`src/rtl/mem_arb_pkg.sv`:
```
// Shared types and width constants for the instruction/data memory port arbiter.
package mem_arb_pkg;

    localparam int XLEN  = 32;
    localparam int CNT_W = 4;

    typedef enum logic [1:0] {
        IDLE  = 2'd0,
        ISSUE = 2'd1,
        WAIT  = 2'd2,
        RESP  = 2'd3
    } state_e;

    typedef enum logic {
        OWN_IF = 1'b0,
        OWN_LS = 1'b1
    } owner_e;

endpackage

```
`src/rtl/mem_port_arbiter.sv`:
```
// Single-port memory arbiter between instruction fetch and load/store, one
// transaction outstanding, LS priority with a bounded-streak guard for IF.
module mem_port_arbiter
    import mem_arb_pkg::*;
#(
    parameter int MEM_LAT       = 2,
    parameter int MAX_LS_STREAK = 4
) (
    input  logic            clk,
    input  logic            reset,
    input  logic            if_req,
    input  logic [XLEN-1:0] if_addr,
    input  logic            if_flush,
    output logic            if_gnt,
    output logic            if_rvalid,
    output logic [XLEN-1:0] if_rdata,
    input  logic            ls_req,
    input  logic            ls_we,
    input  logic [XLEN-1:0] ls_addr,
    input  logic [XLEN-1:0] ls_wdata,
    output logic            ls_gnt,
    output logic            ls_rvalid,
    output logic [XLEN-1:0] ls_rdata,
    output logic            mem_en,
    output logic            mem_we,
    output logic [XLEN-1:0] mem_addr,
    output logic [XLEN-1:0] mem_wdata,
    input  logic [XLEN-1:0] mem_rdata
);

    localparam logic [CNT_W-1:0] LAT_INIT   = CNT_W'(MEM_LAT);
    localparam logic [CNT_W-1:0] STREAK_MAX = CNT_W'(MAX_LS_STREAK);
    localparam logic [CNT_W-1:0] CNT_ONE    = CNT_W'(1);

    state_e           state_q;
    state_e           state_d;
    owner_e           owner_q;
    logic             we_q;
    logic             kill_q;
    logic [XLEN-1:0]  addr_q;
    logic [XLEN-1:0]  wdata_q;
    logic [XLEN-1:0]  if_rdata_q;
    logic [XLEN-1:0]  ls_rdata_q;
    logic [CNT_W-1:0] lat_cnt_q;
    logic [CNT_W-1:0] streak_q;

    logic any_req;
    logic ls_win;
    logic flush_hit;

    // LS wins unless IF has already waited through a full streak of LS grants.
    assign any_req   = if_req | ls_req;
    assign ls_win    = ls_req & ~(if_req & (streak_q == STREAK_MAX));
    assign flush_hit = if_flush & (owner_q == OWN_IF);

    assign mem_addr  = addr_q;
    assign mem_wdata = wdata_q;
    assign if_rdata  = if_rdata_q;
    assign ls_rdata  = ls_rdata_q;

    always_ff @(posedge clk or posedge reset) begin
        if (reset) begin
            state_q <= IDLE;
        end else begin
            state_q <= state_d;
        end
    end

    always_comb begin
        state_d   = state_q;
        if_gnt    = 1'b0;
        ls_gnt    = 1'b0;
        if_rvalid = 1'b0;
        ls_rvalid = 1'b0;
        mem_en    = 1'b0;
        mem_we    = 1'b0;
        case (state_q)
            IDLE: begin
                if (any_req) begin
                    state_d = ISSUE;
                end
            end
            ISSUE: begin
                mem_en  = 1'b1;
                mem_we  = (owner_q == OWN_LS) & we_q;
                if_gnt  = (owner_q == OWN_IF);
                ls_gnt  = (owner_q == OWN_LS);
                state_d = WAIT;
            end
            WAIT: begin
                if (lat_cnt_q == CNT_ONE) begin
                    state_d = RESP;
                end
            end
            RESP: begin
                // A flush arriving in the response cycle itself must still kill it.
                if_rvalid = (owner_q == OWN_IF) & ~kill_q & ~if_flush;
                ls_rvalid = (owner_q == OWN_LS);
                state_d   = IDLE;
            end
            default: begin
                state_d = IDLE;
            end
        endcase
    end

    always_ff @(posedge clk or posedge reset) begin
        if (reset) begin
            owner_q    <= OWN_IF;
            we_q       <= 1'b0;
            kill_q     <= 1'b0;
            addr_q     <= '0;
            wdata_q    <= '0;
            if_rdata_q <= '0;
            ls_rdata_q <= '0;
            lat_cnt_q  <= '0;
            streak_q   <= '0;
        end else begin
            case (state_q)
                IDLE: begin
                    kill_q <= 1'b0;
                    if (any_req) begin
                        owner_q <= ls_win ? OWN_LS : OWN_IF;
                        addr_q  <= ls_win ? ls_addr : if_addr;
                        we_q    <= ls_win & ls_we;
                        wdata_q <= ls_win ? ls_wdata : '0;
                        if (ls_win && if_req) begin
                            streak_q <= (streak_q == STREAK_MAX) ? streak_q : streak_q + 1'b1;
                        end else begin
                            streak_q <= '0;
                        end
                    end
                end
                ISSUE: begin
                    lat_cnt_q <= LAT_INIT;
                    if (flush_hit) begin
                        kill_q <= 1'b1;
                    end
                end
                WAIT: begin
                    lat_cnt_q <= lat_cnt_q - 1'b1;
                    if (flush_hit) begin
                        kill_q <= 1'b1;
                    end
                    // Last wait cycle: memory data is valid now, capture for the owner.
                    if (lat_cnt_q == CNT_ONE) begin
                        if (owner_q == OWN_IF) begin
                            if_rdata_q <= mem_rdata;
                        end else begin
                            ls_rdata_q <= we_q ? '0 : mem_rdata;
                        end
                    end
                end
                RESP: begin
                    kill_q <= 1'b0;
                end
                default: begin
                    kill_q <= 1'b0;
                end
            endcase
        end
    end

endmodule

```
`config.mk`:
```
export PLATFORM = ihp-sg13g2
export DESIGN_NAME = mem_port_arbiter
export DESIGN_NICKNAME = d
export VERILOG_FILES = /design/src/rtl/mem_arb_pkg.sv /design/src/rtl/mem_port_arbiter.sv
export SDC_FILE = /design/constraint.sdc
export NUM_CORES = 1
export LEC_CHECK = 0
export ABC_CLOCK_PERIOD_IN_PS = 3500
export BUFFER_PORTS_ARGS = -buffer_cell sg13g2_buf_2
export CAP_MARGIN = 20
export CORE_MARGIN = 20
export CORE_UTILIZATION = 45
export DETAILED_ROUTE_END_ITERATION = 16
export PLACE_DENSITY = 0.87
export SETUP_SLACK_MARGIN = 0.4
export SYNTH_ARGS = -nofsm -noshare
export SYNTH_HDL_FRONTEND = slang
export SYNTH_SLANG_ARGS = --single-unit
```
`constraint.sdc`:
```
create_clock -name clk -period 3.5 [get_ports clk]
set_clock_uncertainty 0.1 [all_clocks]
set_input_delay 0.35 -clock clk [delete_from_list [all_inputs] [get_ports clk]]
set_output_delay 0.35 -clock clk [all_outputs]
set_load 0.01 [all_outputs]
```
`ihp-sg13g2_excerpts/config.mk`:
```
# Some lines of ihp-sg13g2/config.mk
# The design's config.mk overrides what is set with ?=.
export DONT_USE_CELLS += \
sg13g2_lgcp_1 \
sg13g2_sighold \
sg13g2_slgcp_1 \
sg13g2_dfrbp_2
export IO_PLACER_V ?= Metal2
export IO_PLACER_H ?= Metal3
export CORE_MARGIN ?= 17.5
export PLACE_DENSITY ?= 0.65
export MIN_ROUTING_LAYER    ?= Metal2
export MAX_ROUTING_LAYER    ?= Metal5
```
`ihp-sg13g2_excerpts/tech.lef`:
```
# Some lines of ihp-sg13g2/lef/sg13g2_tech.lef
LAYER Metal1
  TYPE ROUTING ;
  DIRECTION HORIZONTAL ;
  PITCH 0.42 ;
  WIDTH 0.16 ;
END Metal1
LAYER Metal2
  TYPE ROUTING ;
  DIRECTION VERTICAL ;
  PITCH 0.48 ;
  WIDTH 0.20 ;
END Metal2
LAYER Metal3
  TYPE ROUTING ;
  DIRECTION HORIZONTAL ;
  PITCH 0.42 ;
  WIDTH 0.20 ;
END Metal3
LAYER Metal4
  TYPE ROUTING ;
  DIRECTION VERTICAL ;
  PITCH 0.48 ;
  WIDTH 0.20 ;
END Metal4
LAYER Metal5
  TYPE ROUTING ;
  DIRECTION HORIZONTAL ;
  PITCH 0.42 ;
  WIDTH 0.20 ;
END Metal5
# Some lines of ihp-sg13g2/lef/sg13g2_stdcell.lef
SITE CoreSite
  CLASS CORE ;
  SIZE 0.48 BY 3.78 ;
END CoreSite
```
`ihp-sg13g2_excerpts/setRC.tcl`:
```
# Some lines of ihp-sg13g2/setRC.tcl
# Resistance in kohm and capacitance in pF, per um of wire. Final timing uses extracted values instead.
set_layer_rc -layer Metal2 -resistance 2.53519E-03 -capacitance 1.69121E-04
set_layer_rc -layer Metal3 -resistance 1.54329E-03 -capacitance 1.82832E-04
set_layer_rc -layer Metal4 -resistance 6.31424E-04 -capacitance 1.66454E-04
set_layer_rc -layer Metal5 -resistance 6.84051E-04 -capacitance 8.57431E-05
set_wire_rc -signal -resistance 2.07259E-03 -capacitance 1.73072E-04
set_wire_rc -clock -resistance 2.48603E-03 -capacitance 1.44812E-04
```
`ihp-sg13g2_excerpts/cells.lib`:
```
/* Excerpt of the cell library that the flow read, with its values unchanged. Cells: for some kinds
   of gate, the type with the most total area after synthesis (run 1). It also covers part of the
   worst setup path after synthesis (run 1). Some of that path's arcs have their delay table, in
   full. Other cells, attributes and tables are omitted. */
/* ihp-sg13g2/lib/sg13g2_stdcell_typ_1p20V_25C.lib */
library (sg13g2_stdcell_typ_1p20V_25C) {
  delay_model : table_lookup;
  capacitive_load_unit (1,pf);
  leakage_power_unit : "1pW";
  time_unit : "1ns";
  voltage_unit : "1V";
  nom_temperature : 25;
  nom_voltage : 1.2;
  operating_conditions (sg13g2_stdcell_typ_1p20V_25C) {
    process : 1;
    temperature : 25;
    voltage : 1.2;
  }
  lu_table_template (TIMING_DELAY_7x7ds1) {
    variable_1 : input_net_transition;
    variable_2 : total_output_net_capacitance;
  }
  cell (sg13g2_buf_1) {
    area : 7.2576;
    pin (X) {
      direction : "output";
      function : "A";
      timing () {
        related_pin : "A";
        timing_sense : positive_unate;
        timing_type : combinational;
        cell_rise (TIMING_DELAY_7x7ds1) {
          index_1 ("0.0186, 0.0966, 0.174, 0.3294, 0.6408, 1.263, 2.5074");
          index_2 ("0.001, 0.0234, 0.039, 0.0648, 0.108, 0.18, 0.3");
          values ( \
            "0.0497009, 0.115315, 0.158891, 0.230819, 0.350969, 0.551218, 0.884669", \
            "0.0829743, 0.149228, 0.192875, 0.26469, 0.385024, 0.585176, 0.91895", \
            "0.103788, 0.170779, 0.214343, 0.286279, 0.406452, 0.606907, 0.940268", \
            "0.132908, 0.202704, 0.246186, 0.317797, 0.437829, 0.63809, 0.971759", \
            "0.172056, 0.249008, 0.292117, 0.363637, 0.483223, 0.683356, 1.01661", \
            "0.224761, 0.315172, 0.358203, 0.429152, 0.5489, 0.747993, 1.08054", \
            "0.295565, 0.406667, 0.45348, 0.525325, 0.64542, 0.845755, 1.1786" \
          );
        }
      }
    }
    pin (A) {
      direction : "input";
      capacitance : 0.00226339;
    }
  }
  cell (sg13g2_dfrbpq_1) {
    area : 48.9888;
    cell_leakage_power : 510.516;
    pin (Q) {
      direction : "output";
      function : "IQ";
      timing () {
        related_pin : "CLK";
        timing_sense : non_unate;
        timing_type : rising_edge;
        cell_rise (TIMING_DELAY_7x7ds1) {
          index_1 ("0.0186, 0.0966, 0.174, 0.3294, 0.6408, 1.263, 2.5074");
          index_2 ("0.001, 0.0234, 0.039, 0.0648, 0.108, 0.18, 0.3");
          values ( \
            "0.156312, 0.221556, 0.264872, 0.336742, 0.456284, 0.655461, 0.98727", \
            "0.193883, 0.259702, 0.303134, 0.374646, 0.494267, 0.693571, 1.02603", \
            "0.219552, 0.28525, 0.328671, 0.400172, 0.519756, 0.718981, 1.05283", \
            "0.258003, 0.323679, 0.367198, 0.438686, 0.558207, 0.75734, 1.0894", \
            "0.313349, 0.378983, 0.422406, 0.494019, 0.613563, 0.812697, 1.14462", \
            "0.389671, 0.455303, 0.498808, 0.570266, 0.689911, 0.889149, 1.22102", \
            "0.492522, 0.55849, 0.601935, 0.673454, 0.793027, 0.992345, 1.32417" \
          );
        }
      }
    }
    pin (CLK) {
      direction : "input";
      capacitance : 0.00276968;
    }
    pin (D) {
      direction : "input";
      capacitance : 0.00141962;
    }
    pin (RESET_B) {
      direction : "input";
      capacitance : 0.00508666;
    }
    ff (IQ,IQN) {
      clear : "RESET_B'";
      clocked_on : "CLK";
      next_state : "D";
    }
  }
  cell (sg13g2_mux2_1) {
    area : 18.144;
    cell_leakage_power : 246.339;
    pin (X) {
      direction : "output";
      function : "(!S*A0)+(S*A1)";
    }
    pin (A0) {
      direction : "input";
      capacitance : 0.00278055;
    }
    pin (A1) {
      direction : "input";
      capacitance : 0.00288461;
    }
    pin (S) {
      direction : "input";
      capacitance : 0.00505031;
    }
  }
  cell (sg13g2_nand2_1) {
    area : 7.2576;
    cell_leakage_power : 81.2456;
    pin (Y) {
      direction : "output";
      function : "!(A*B)";
    }
    pin (A) {
      direction : "input";
      capacitance : 0.00288593;
    }
    pin (B) {
      direction : "input";
      capacitance : 0.00297812;
    }
  }
  cell (sg13g2_o21ai_1) {
    area : 9.072;
    cell_leakage_power : 126.64;
    pin (Y) {
      direction : "output";
      function : "!((A1+A2)*B1)";
    }
    pin (A1) {
      direction : "input";
      capacitance : 0.00337155;
    }
    pin (A2) {
      direction : "input";
      capacitance : 0.0033406;
    }
    pin (B1) {
      direction : "input";
      capacitance : 0.00320963;
    }
  }
}
```
=== Use of the excerpt's cells after synthesis (run 1) ===
{| class="wikitable"
|+ Cells by type
! library cell !! number !! area of all instances (um^2)
|-
| dfrbpq_1 || 141 || 6,907.4
|-
| o21ai_1 || 106 || 961.6
|-
| mux2_1 || 32 || 580.6
|-
| nand2_1 || 71 || 515.3
|-
| buf_1 || 12 || 87.1
|-
| other types (21) || 284 || 2,575.2
|-
| total || 646 || 11,627.2
|}

=== Worst setup path after synthesis (run 1), arc by arc ===
OpenSTA, ideal clock, no wires.

* Kind: register -> output
* Launch clock arrival: 0.0000 ns

{| class="wikitable"
|+ Arc by arc
! library cell !! timing arc !! edge in and out !! input slew (ns) !! fanout !! load capacitance (pF) !! cell delay (ns)
|-
| dfrbpq_1 || CLK -> Q || rise -> rise || 0.0000 || 3 || 0.0111 || 0.1766
|-
| buf_1 || A -> X || rise -> rise || 0.0558 || 10 || 0.0322 || 0.1560
|-
| nor2b_1 || B_N -> Y || rise -> rise || 0.1391 || 3 || 0.0152 || 0.2006
|-
| and2_1 || B -> X || rise -> rise || 0.1497 || 2 || 0.0126 || 0.1527
|-
| and2_1 || B -> X || rise -> rise || 0.0656 || 1 || 0.0100 || 0.1173
|}

* Arrival time: 0.8032 ns
* Data required time: 3.0500 ns
* Slack: 2.2468 ns

==> results of run 1 <==
## layer usage
metal | wire length (um) | global-route usage, % | up-vias
Metal1 | - | - | 2959
Metal2 | 14600 | 21.9 | 2550
Metal3 | 13400 | 15.6 | 69
Metal4 | 386 | 0 | 0
Metal5 | 0 | 0 | -
## worst paths after layout
kind | startpoint | to | slack (ns)
max | state_q[0] | ls_rdata[6] | 1.67
min | ls_wdata[1] | mem_wdata[1] | 0.06
max reg2reg | state_q[0] | ls_rdata[6] | 1.67
min reg2reg | ls_rdata[23] | ls_rdata[23] | 0.18
max in group asynchronous | reset | mem_wdata[24] | 2.16
min in group asynchronous | reset | if_rdata[29] | 0.32
## layout by cell type, fill, tap and decap left out
master	Yosys	routed
and2_1	37	37
a22oi_1	34	34
buf_16	0	16
nand3b_1	1	1
nand2_1	71	71
o21ai_1	106	106
a21oi_1	36	36
nor4_1	2	2
or2_1	1	1
a21o_1	3	3
nor2b_2	2	2
nor2b_1	4	4
inv_1	70	83
nand3_1	5	5
dfrbpq_1	141	141
nor3_1	2	2
nor2_2	2	2
and3_1	1	1
buf_8	9	33
nor2_1	9	9
xnor2_1	1	1
mux2_1	32	32
buf_1	12	82
buf_2	20	267
nand2b_1	37	37
nand4_1	1	1
## sequential cells by signal, summed over array words and instances (netlist names)
| register | count |
|---|---|
| we_q | 1 |
| if_rdata | 32 |
| kill_q | 1 |
| ls_rdata | 32 |
| streak_q | 4 |
| mem_addr | 32 |
| mem_wdata | 32 |
| lat_cnt_q | 4 |
| state_q | 2 |
| owner_q | 1 |
## stage by stage
step	worst slack, ns	cell area, um^2	hold slack (ns)	total power (W)
floorplan	0.436	11600	0.162	0.00435
global placement	1.76	14100	0.172	0.00508
detailed placement	1.67	14100	0.175	0.00515
CTS	1.67	15600	0.0291	0.00711
global route	1.54	15600	0.0372	0.00740
finish	1.67	15600	0.0585	0.00708
## power by group
part	switching, W	internal (W)	total, W
sequential	0.000280	0.00318	0.00346
clock	0.000573	0.00136	0.00194
combinational	0.000893	0.000784	0.00168
total	0.00175	0.00533	0.00708
## cell families after synthesis
kind of cell / Yosys count / synth area share [%]
AOI/OAI and AO/OA: 179 / 14.6
xor gates and xnor gates: 1 / 0.125
buffers and inverters: 118 / 8.29
DFF: 141 / 59.4
muxes: 32 / 4.99
and+or+nand+nor: 175 / 12.6
## critical path: cells and delay by family, from the launching register on
family	cells	cell delay (ns)
AOI/OAI and AO/OA	1	0.12
buffers and inverters	5	0.82
DFF	1	0.21
and+or+nand+nor	2	0.44
## layout make-up
type / count / area (um^2) / area share [%]
clock buffer: 49 / 1500 / 9.62
inverter: 70 / 381 / 2.44
sequential: 141 / 6910 / 44.2
multi-input combinational: 387 / 3760 / 24.0
timing repair buffer: 349 / 3020 / 19.3
clock inverter: 13 / 70.8 / 0.452
==> results.md, run 1 <==
* Worst Max-Slew Pin Slew at 0.369 ns
* HP Class: in2reg
* Clk root buf: buf_8
* Slowest CP cell: nand4_1
* Max H-tree Level at 5
* Clk pin slew, worst setup/hold paths at 0.02 ns
* Ranking of synthesized cells by area: dfrbpq_1, o21ai_1, mux2_1, nand2_1, inv_1
* Clock Latency Late Sink at 0.36 ns
* Synth cell types at 26
* Worst setup SP type: flop
* Maximum vdd drop at 0.00766 V
* First-pass GRT wire length at 41800 um
* Post-synthesis register bit count at 141
* Most common cell on crit path: buf_1
* Antenna violations before repair at 0
* CTS tree: built
* Grt ovf at 0
* Row cnt at 41
* Synth-to-layout area growth at 34.5%
* CP arrival at 1.96 ns
* CP max stage delay at 0.34 ns
* I/O Pins at 268
* Max-fanout violation count at 1
* Number of port buffers at 267
* Count leader, synth: dfrbpq_1
* DRC Markers at 0
* Sequential fraction of the synthesis area at 59.4%
* Tap cell count at 0
* Post-layout util at 62.9%
* Gpl congestion at 0.626
* Setup CP Type: reg2reg
* Net count after synthesis at 780
* Drt first-iter violations at 255
* Total GRT Usage at 9.22%
* DR pass1 iterations at 4
* PwrDens at 453 nW/um^2
* Max Cap Violations at 0
* Vias at 5578
* Syn avg cell area at 18.0 um^2
* Core area at 24800 um^2
* Failing checks: fanout limit
* Initial core utilization at 46.8%
* Post-route setup TNS at 0 ns
* RSZ-0062 raised after global routing: no
* Vias/cell at 5.53
* Die Wd at 201 um
* Diode count at 0
* Top_reg_cell synth: dfrbpq_1
* Die area at 40300 um^2
* Dominant cell type by area after synthesis: dfrbpq_1
* Final Hold Viols at 0
* Largest net degree at the start of global routing at 17
* Final worst path period share at 52.2%
* Vias in the first global route at 5744
* DRT antenna net count at 0
* Max Fclk at 0.548 GHz
* Final setup fails at 0
* YS warnings at 1
* Commonest cells in the netlist: dfrbpq_1, o21ai_1, nand2_1
* Number of slew-limit violations in the final report at 0
* Inserted Clock Buffers at 49
* Clock sink count at 141
* CP Cell Sequence: buf_1 > nor2_2 > nand4_1 > buf_1 > buf_1 > buf_1 > buf_1 > o21ai_1
* Tmin final at 1.83 ns
* Post-DP HPWL at 22700 um
* Hold depth at 3
* WL per Instance at 28.2 um
* Crit path required time at 3.63 ns
* Nets at 1132
* Placed insts at 947
* Routed wire length at 28400 um
* Syn Inst Count at 646
* CP max FO at 8
* Max_slew headroom at 85.3%
* Max Buffers Root-to-Sink at 3
* Non-filler cells, final at 1009
* Crit end category: flop
* Post-CTS Resized at 0
* Hold bufs inserted after CTS at 0
* Post-Syn Area at 11600 um^2
* Fillers at 1183
* Chip height at 201 um
* Yosys top cell area share at 59.4%
* Leak Pwr at 714 nW
* R2R cell count at 8
* Share of layout cells above drive strength 1 at 31.7%
* Outcome: finished, violations left
* Post-CTS Setup Inserts at 0
Power figures use the tool's default switching activity.
==> inputs of run 2 (changes only) <==
- ABC_AREA: unset -> 1
- ABC_CLOCK_PERIOD_IN_PS: 3500 -> 1600
- PLACE_DENSITY: 0.87 -> 0.89
- clock period: 3.5 -> 1.6 ns (I/O delays scaled with it)
==> run 2 against run 1 <==
Compared with the run above:
- flip-flop and latch count is the same
- clock power increased by 120%
- die area up 5.3%
- sequential share of layout area down 9.0 points
- cell count increased by 34%
- synthesized cell count increased by 26%
- clock-buffer cell count did not move
- sequential power increased by 120%
- critical path depth shrank 2
- setup slack worse by 1.3 ns
- via count is 52% higher
- the flow still finishes with violations (fanout limit)
==> results.md, run 2 <==
* DRC Markers at 0
* Drt first-iter violations at 582
* Max-fanout violation count at 1
* Hold depth at 5
* Clk root buf: buf_8
* YS warnings at 1
* Die area at 42400 um^2
* Setup CP Type: reg2reg
* I/O Pins at 268
* Most common cell after layout, fill and taps aside: buf_2
* Critical R2R Launch: lat_cnt_q[1]
* Count leader, synth: nand2_1
* DRT antenna net count at 0
* Synth-to-layout area growth at 58.8%
* Worst Min Path Start: if_req
* Worst Hold Path EP: we_q
* R2R cell count at 6
* RSZ-0062 raised after global routing: yes
* Worst setup SP type: flop
* DR pass1 iterations at 5
* CP arrival at 1.39 ns
* Leak Pwr at 676 nW
* Synth cell types at 22
* PwrDens at 868 nW/um^2
* Max Fclk at 0.796 GHz
* Outcome: finished, violations left
* Max_slew headroom at 87.8%
* Vias in the first global route at 8010
* Tmin final at 1.26 ns
* Clock Latency Late Sink at 0.37 ns
* Top_reg_cell synth: dfrbpq_1
* Vias at 8484
* Sequential fraction of the synthesis area at 55.7%
* CP max FO at 8
* Row cnt at 43
* Post-DP HPWL at 24800 um
* Vias/cell at 6.25
* Worst R2R Setup Slack at 0.34 ns
* Grt ovf at 0
* Syn Inst Count at 815
* Initial core utilization at 46.1%
* Clk pin slew, worst setup/hold paths at 0.03 ns
* Dominant cell type by area after synthesis: dfrbpq_1
* Nets at 1480
* Post-synthesis register bit count at 141
* Worst Max-Slew Pin Slew at 0.305 ns
* Share of layout cells above drive strength 1 at 33.5%
* Placed insts at 1143
* Number of slew-limit violations in the final report at 0
* Maximum vdd drop at 0.00795 V
* Core area at 26900 um^2
* Ranking of synthesized cells by area: dfrbpq_1, nand2_1, nand4_1, nand3_1, inv_1
* HP Class: in2reg
* Crit end category: flop
* Metal2 Routed Length at 21500 um
* Chip height at 206 um
* Multi-input gate area at 4410 um^2
* Overall power at 0.0171 W
* Failing checks: fanout limit
* First-pass GRT wire length at 60700 um
* Inserted Clock Buffers at 49
* Post-Syn Area at 12400 um^2
* Largest net degree at the start of global routing at 17
* Total GRT Usage at 12.9%
* Fillers at 1034
* CP startpoint: lat_cnt_q[1]
* WL per Instance at 32.9 um
* Max Cap Violations at 0
* Commonest cells in the netlist: nand2_1, dfrbpq_1, inv_1
* Number of port buffers at 267
* Crit path required time at 1.74 ns
* CTS tree: built
* Highest Signal Layer: Metal5
* Yosys top cell area share at 55.7%
* Routed wire length at 44700 um
* Storage cell area at 6930 um^2
* WL Metal4 at 5440 um
* Final Hold Viols at 0
* Die Wd at 206 um
* RR Endpoint: if_rdata[7]
* Syn avg cell area at 15.2 um^2
* Wire length on Metal3 at 17600 um
* Clock sink count at 141
* Commonest cells after routing, fill and taps aside: buf_2, nand2_1, dfrbpq_1
* Net count after synthesis at 949
* Non-filler cells, final at 1357
* Gpl congestion at 0.623
* Final worst path period share at 78.5%
* Max Buffers Root-to-Sink at 3
* Diode count at 0
* Tap cell count at 0
* Antenna violations before repair at 0
* Post-route setup TNS at 0 ns
* Max H-tree Level at 5
* Final setup fails at 0
==> run 2: cell count changes after synthesis, sizes merged, moves of 32 or more <==
cell / delta
nand3: +67
nand4: +64
mux2: -32
a21oi: -34
a22oi: -34
nand2: +196
o21ai: -65
inv: +42
nand2b: -35
and2: -37
==> run 2: worst max path at each step <==
stage / endpoint / slack, ns / depth (start not counted)
after CTS: mem_we / 0.37 / 4
after global routing: if_rdata[7] / 0.25 / 6
final: if_rdata[7] / 0.34 / 6
after floorplan: if_rdata[0] / 0.52 / 1
after detailed placement: mem_addr[16] / 0.30 / 9
after global placement: ls_rdata[7] / 0.35 / 5
==> run 2: cells by family after synthesis <==
logic type      synth area share, %
simple gates                   30.3
buf+inv                        10.4
xor+xnor                      0.351
compound gates                 3.25
flops                          55.7
==> run 2: report_power, final <==
part           switching (W)  internal [W]  total (W)
registers           0.000701       0.00695    0.00765
clock network        0.00137       0.00299    0.00435
logic                0.00288       0.00221    0.00508
total                0.00494        0.0121     0.0171
==> run 2: final cells by class <==
class / instances / share of cell area (%)
repair buffers: 541 / 31.2
clock inverters: 13 / 0.360
inverters: 112 / 3.24
multi-input cells: 501 / 22.4
clock buffers: 49 / 7.64
flip-flops and latches: 141 / 35.2
==> run 2: worst max-delay path, cell delays in order (launching register included) <==
cell      delay [ns]
dfrbpq_2        0.19
nor4_2          0.20
buf_2           0.14
buf_4           0.13
buf_8           0.10
nand4_1         0.17
nand2_1         0.10
==> run 2: layer usage <==
layer / track usage (%) / up-vias
Metal2: 32.9 / 3987
Metal3: 18.1 / 704
Metal1: - / 3773
Metal4: 2.56 / 20
Metal5: 0.0662 / -
==> run 2: through the flow <==
step                worst slack, ns  instance area [um^2]  hold slack (ns)  utilization, %
global route                  0.255                 19700           0.0286            73.1
CTS                           0.373                 18900          0.00624            70.3
floorplan                     0.518                 12400            0.167               -
global placement              0.350                 15100            0.176            55.9
finish                        0.344                 19700           0.0359            73.1
detailed placement            0.302                 15100            0.178            55.9
==> run 2: repair_timing <==
action	CTS	global route
pin swaps	2	22
setup buffers	9	15
resized for setup	45	130
endpoints found under the setup margin	124	134
hold buffers	128	0
hold endpoints to repair	132	0
